**config.mk**
```make
export PLATFORM = ihp-sg13g2
export DESIGN_NAME = code_ram
export DESIGN_NICKNAME = d
export VERILOG_FILES = /design/src/rtl/code_ram.sv
export SDC_FILE = /design/constraint.sdc
export NUM_CORES = 2
export LEC_CHECK = 0
export ABC_CLOCK_PERIOD_IN_PS = 1830
export BUFFER_PORTS_ARGS = -buffer_cell sg13g2_buf_2
export CAP_MARGIN = 40
export CORE_ASPECT_RATIO = 1.25
export CORE_MARGIN = 22
export CORE_UTILIZATION = 40
export CTS_BUF_LIST = sg13g2_buf_4
export DETAILED_ROUTE_END_ITERATION = 6
export MAX_ROUTING_LAYER = Metal4
export PLACE_DENSITY = 0.53
export SYNTH_ARGS = -nofsm -noshare
export SYNTH_HDL_FRONTEND = slang
export SYNTH_SLANG_ARGS = --single-unit
export TNS_END_PERCENT = 1
```
**constraint.sdc**
```tcl
create_clock -name clk -period 1.83 [get_ports clk]
set_input_delay 0.183 -clock clk [delete_from_list [all_inputs] [get_ports clk]]
set_output_delay 0.183 -clock clk [all_outputs]
set_load 0.005 [all_outputs]
```
**src/rtl/code_ram.sv**
```systemverilog
// Program memory for a small CPU: zero-fills itself after reset, then accepts a
// byte-serial program load (MSB byte first) while the CPU fetches NOPs.
module code_ram #(
  parameter int unsigned AW = 8,
  parameter int unsigned DW = 16
) (
  input  logic          clk,
  input  logic          reset,
  input  logic [AW-1:0] addr,
  output logic [DW-1:0] data,
  input  logic          ld_start,
  input  logic          ld_valid,
  input  logic [7:0]    ld_byte,
  input  logic          ld_last,
  output logic          ld_ready,
  output logic          busy,
  output logic          ld_done,
  output logic          ld_ovf
);

  localparam int unsigned NB = DW / 8;
  localparam int unsigned CW = (NB > 1) ? $clog2(NB) : 1;
  localparam logic [AW-1:0] PTR_MAX = '1;
  localparam logic [CW-1:0] CNT_MAX = CW'(NB - 1);

  typedef enum logic [1:0] {
    ST_CLEAR,
    ST_IDLE,
    ST_LOAD,
    ST_DONE
  } state_t;

  state_t          state_q, state_d;
  logic [AW-1:0]   ptr_q, ptr_d;
  logic [CW-1:0]   cnt_q, cnt_d;
  logic [DW-1:0]   asm_q, asm_d;
  logic            ld_ovf_q, ld_ovf_d;
  logic            ld_ready_q, ld_ready_d;
  logic            busy_q, busy_d;
  logic            ld_done_q, ld_done_d;

  logic [DW-1:0]   mem_q [2**AW];
  logic            wr_en_c;
  logic [DW-1:0]   wr_data_c;
  logic [DW-1:0]   asm_next_c;
  logic [CW-1:0]   pad_c;

  // Next-state, pointer and memory-write decode
  always_comb begin
    state_d    = state_q;
    ptr_d      = ptr_q;
    cnt_d      = cnt_q;
    asm_d      = asm_q;
    ld_ovf_d   = ld_ovf_q;
    wr_en_c    = 1'b0;
    wr_data_c  = '0;
    asm_next_c = (asm_q << 8) | DW'(ld_byte);
    pad_c      = CNT_MAX - cnt_q;

    case (state_q)
      ST_CLEAR: begin
        wr_en_c = 1'b1;
        if (ptr_q == PTR_MAX) begin
          state_d = ST_IDLE;
          ptr_d   = '0;
        end else begin
          ptr_d = ptr_q + AW'(1);
        end
      end
      ST_IDLE: begin
        if (ld_start) begin
          state_d  = ST_LOAD;
          ptr_d    = '0;
          cnt_d    = '0;
          asm_d    = '0;
          ld_ovf_d = 1'b0;
        end
      end
      ST_LOAD: begin
        if (ld_valid && ld_ready_q) begin
          asm_d = asm_next_c;
          cnt_d = cnt_q + CW'(1);
          // Word completes on its last byte, or early on ld_last with zero padding
          if (cnt_q == CNT_MAX || ld_last) begin
            wr_en_c   = 1'b1;
            wr_data_c = asm_next_c << {pad_c, 3'b000};
            cnt_d     = '0;
            asm_d     = '0;
            if (ld_last) begin
              state_d = ST_DONE;
            end else if (ptr_q == PTR_MAX) begin
              state_d  = ST_DONE;
              ld_ovf_d = 1'b1;
            end else begin
              ptr_d = ptr_q + AW'(1);
            end
          end
        end
      end
      ST_DONE: state_d = ST_IDLE;
      default: state_d = ST_CLEAR;
    endcase

    busy_d     = (state_d != ST_IDLE);
    ld_ready_d = (state_d == ST_LOAD);
    ld_done_d  = (state_d == ST_DONE);
  end

  // Control registers with synchronous reset
  always_ff @(posedge clk) begin
    if (reset) begin
      state_q    <= ST_CLEAR;
      ptr_q      <= '0;
      cnt_q      <= '0;
      asm_q      <= '0;
      ld_ovf_q   <= 1'b0;
      ld_ready_q <= 1'b0;
      busy_q     <= 1'b1;
      ld_done_q  <= 1'b0;
    end else begin
      state_q    <= state_d;
      ptr_q      <= ptr_d;
      cnt_q      <= cnt_d;
      asm_q      <= asm_d;
      ld_ovf_q   <= ld_ovf_d;
      ld_ready_q <= ld_ready_d;
      busy_q     <= busy_d;
      ld_done_q  <= ld_done_d;
    end
  end

  // Storage array; contents are only ever defined by CLEAR and loads
  always_ff @(posedge clk) begin
    if (!reset && wr_en_c) begin
      mem_q[ptr_q] <= wr_data_c;
    end
  end

  always_comb begin
    data = busy_q ? '0 : mem_q[addr];
  end

  assign ld_ready = ld_ready_q;
  assign busy     = busy_q;
  assign ld_done  = ld_done_q;
  assign ld_ovf   = ld_ovf_q;

endmodule

```
==> impl_metrics.toml <==
[run_status]
status = "finished with violations"
violations = "max-fanout violations, negative setup slack"

[clock_tree]
cts_tree = "built"
clock_latency_reported_for_the_late_side_of_the_worst_skew_pair_ns = 1.01
cts.sink_count = 4119
ctsHtreeMaxLevel = 7
clockBufferDepth = 5
cts_root_buf = "sg13g2_buf_4"
cts-buffers-inserted = 910
cts.reportedPaths.clkPinSlew_ns = 0.05

[routing]
routed-via-count = 149499
route.detailed.drc = 0
avgRoutedWirePerCell_um = 40.7
remaining_antenna_violation_count = 0
drt_wl_total_um = 1010000
drt_iter0_drc = 10312
drt-vias-per-instance = 6.05
firstDrtPassIters = 7

[timing]
count_of_endpoints_failing_hold_in_the_final_timing_report = 0
fin_crit_sh_pct = 200
final_worst_slack_ns = -1.82
finalSetupViolCount = 419
slew_violations = 0
achievable-frequency_mhz = 274
timing.slew.headroom_pct = 65.1
unrepaired_setup_endpoints_after_global_routing = "true"
finClkSkew_ns = 0.0440
layout_min_cycle_time_ns = 3.65
tightest_slew_ns = 0.874
number_of_max_fanout_violations_in_the_final_report = 8

[global_route]
grt_residual_overflow = 0
grt_pass1_wl_um = 1370000
grt_antenna_before_repair = 37
grt_start_max_net_pins = 17
grt.total_usage_pct = 17.8
via_count_of_the_first_global_routing_pass = 149667

[synth]
synth.yosys.warnings = 1
yosysUniqueCellTypes = 35
synth-simple-area-share_pct = 9.58
yosys_register_bits = 4119
synth_xor_xnor_area_share_pct = 0.00408
yosys.cell_count.top_type = "sg13g2_dfrbpq_1"
netlist_top_cells_area = "sg13g2_dfrbpq_1 57%, sg13g2_mux4_1 11%, sg13g2_o21ai_1 9.1%, sg13g2_nand2_1 7.4%, sg13g2_mux2_1 4.9%"
syn-mean-instance-area_um2 = 21.5
synth.largest_area_cell = "sg13g2_dfrbpq_1"
area_fraction_in_compound_gates_after_synthesis_pct = 10.4
syn-cell-area_um2 = 356000
synth_seq_area_share_pct = 56.8
synth_comb_area_leader = "multiplexers"
synth-main-ff-cell = "sg13g2_dfrbpq_1"
most_frequent_cells_after_synthesis = "4,119 x sg13g2_dfrbpq_1, 3,603 x sg13g2_nand2_1, 3,573 x sg13g2_o21ai_1"
post-synth-top-area-fraction_pct = 56.8
synthMuxAreaShare_pct = 15.4
syn-instance-count = 16522

[layout]
layout_nets = 24282
area.growth.synth_to_final_pct = 24.5
post_route_cells_drive_above_1_share_pct = 17.4
stdcell_area_um2 = 443000
post-route-util_pct = 50.0

[setup_path]
cp_data_required_time_ns = 1.65
critical_path_class = "flip-flop to primary output"
crit_fanout = 2
worst-endpoint-arrival_ns = 3.47
worst_setup_path_start_kind = "flip-flop"
worst_setup_path_end_kind = "primary output"

[power]
power.density_cell_area_nw_per_um2 = 392
static-leakage-power_nw = 30500
combPwrFrac_pct = 4.7
sw_frac_of_total_pct = 16.3
seq_power_share_pct = 69.8
net-switching-power_w = 0.0282
ir_drop_mv = 19.8
clock_power_share_pct = 25.4
power_report.internal_total_w = 0.145

[floorplanning]
rows = 278
core_region_area_um2 = 886000
floorplan.die_area_um2 = 974000
well_tap_count = 0
io-pin-count = 41
initial_core_util_pct = 40.1
floorplan.die.height_um = 1100
chipWidth_um = 887

[placement]
routabilityCongestion = 0.647
hpwlAfterDp_um = 800000
port_buffers = 40
postPlaceCellArea_um2 = 421000

[min_path]
hold_path_class = "flip-flop to flip-flop"

[job]
number_of_max_cap_violations = 0
power by group through the flow:
| stage | logic, W | registers, W | clock network [W] |
|---|---|---|---|
| finish | 0.00824 | 0.121 | 0.0441 |
| global route | 0.00867 | 0.121 | 0.0478 |
| CTS | 0.00802 | 0.121 | 0.0439 |
| detailed placement | 0.00791 | 0.123 | 0 |
| global placement | 0.00793 | 0.123 | 0 |
| floorplan | 0.00467 | 0.123 | 0 |
layout make-up:
type                            count  area (µm²)
Multi-Input combinational cell  10415      126000
Tie cell                         4119       29900
Clock inverter                    383        2300
Antenna cell                       22         120
Fill cell                       49105      443000
Sequential cell                  4119      202000
Timing Repair Buffer             4670       67900
Inverter                           26         145
Clock buffer                      965       14000
through the flow:
| stage | hold slack [ns] | setup slack, ns | setup TNS, ns | power (W) | instances |
|---|---|---|---|---|---|
| after floorplan | 0.260 | 0.0977 | 0 | 0.128 | 20640 |
| after global placement | 0.269 | -2.05 | -174.07 | 0.131 | 23256 |
| after detailed placement | 0.274 | -2.05 | -210.08 | 0.131 | 23261 |
| after CTS | 0.0130 | -2.33 | -217.33 | 0.173 | 24678 |
| after global routing | 0.00537 | -2.52 | -472.92 | 0.178 | 24705 |
| final | 0.285 | -1.82 | -36.40 | 0.174 | 24719 |
cell usage in the layout (no fill, tap or decap), drive strengths merged, types with 78 or more instances in the layout:
cell type	n
nor2	279
buf	5599
tiehi	4119
a21oi	105
mux4	980
a221oi	78
o21ai	3573
nand2b	155
nand2	3622
inv	409
nand3	126
mux2	961
dfrbpq	4119
a22oi	209
state kept, by name, summed over array words and instances (netlist names):
signal,count
ld_ready,1
ptr_q,8
cnt_q,1
asm_q,8
mem_q,4096
ld_ovf,1
busy,1
state_q,2
ld_done,1
what timing repair did:
| action | CTS | global route |
|---|---|---|
| setup endpoints to repair | 2981 | 4071 |
| setup buffers | 43 | 25 |
| hold endpoints to repair | 4061 | 2 |
| resized for setup | 376 | 233 |
| hold buffers | 34 | 2 |
| pin swaps | 87 | 58 |
path summary, 6_finish.rpt:
check                      start             to  slack [ns]  cells after the start
hold reg to reg     mem_q[91][0]   mem_q[91][0]        0.28                      2
hold / removal      mem_q[91][0]   mem_q[91][0]        0.28                      2
setup reg to reg      state_q[0]  mem_q[140][6]       -0.11                     14
setup / recovery  mem_q[135][11]       data[11]       -1.82                     11
per-layer routing:
metal / wire [µm] / share of wire (%) / vias up / global-route usage [%]
Metal5: 0 / 0 / - / -
Metal4: 50500 / 5.0 / 0 / 0.680
Metal3: 454000 / 45 / 4026 / 21.4
Metal2: 502000 / 50 / 71419 / 30.4
Metal1: - / - / 74054 / -
cell families (layout without fill, tap and decap cells):
logic type             Yosys count  count (layout)
other                            1            4141
XOR/XNOR                         1               1
AO/OA/AOI/OAI                 3978            3978
multiplexers                  1941            1941
flip-flops                    4119            4119
AND/OR/NAND/NOR               4495            4495
buffers and inverters         1987            6044
worst max-delay path: stages (launching register included):
cell and delay, ns:
sg13g2_dfrbpq_1 0.19, sg13g2_mux4_1 0.17, sg13g2_mux4_1 0.20, sg13g2_buf_8 0.10, sg13g2_nand2b_1 0.14, sg13g2_o21ai_1 0.09
sg13g2_nor4_2 0.11, sg13g2_a221oi_1 0.34, sg13g2_buf_4 0.17, sg13g2_a221oi_1 0.55, sg13g2_buf_4 0.30, sg13g2_buf_2 0.09
Note: power is estimated with default switching activity, not from simulation.
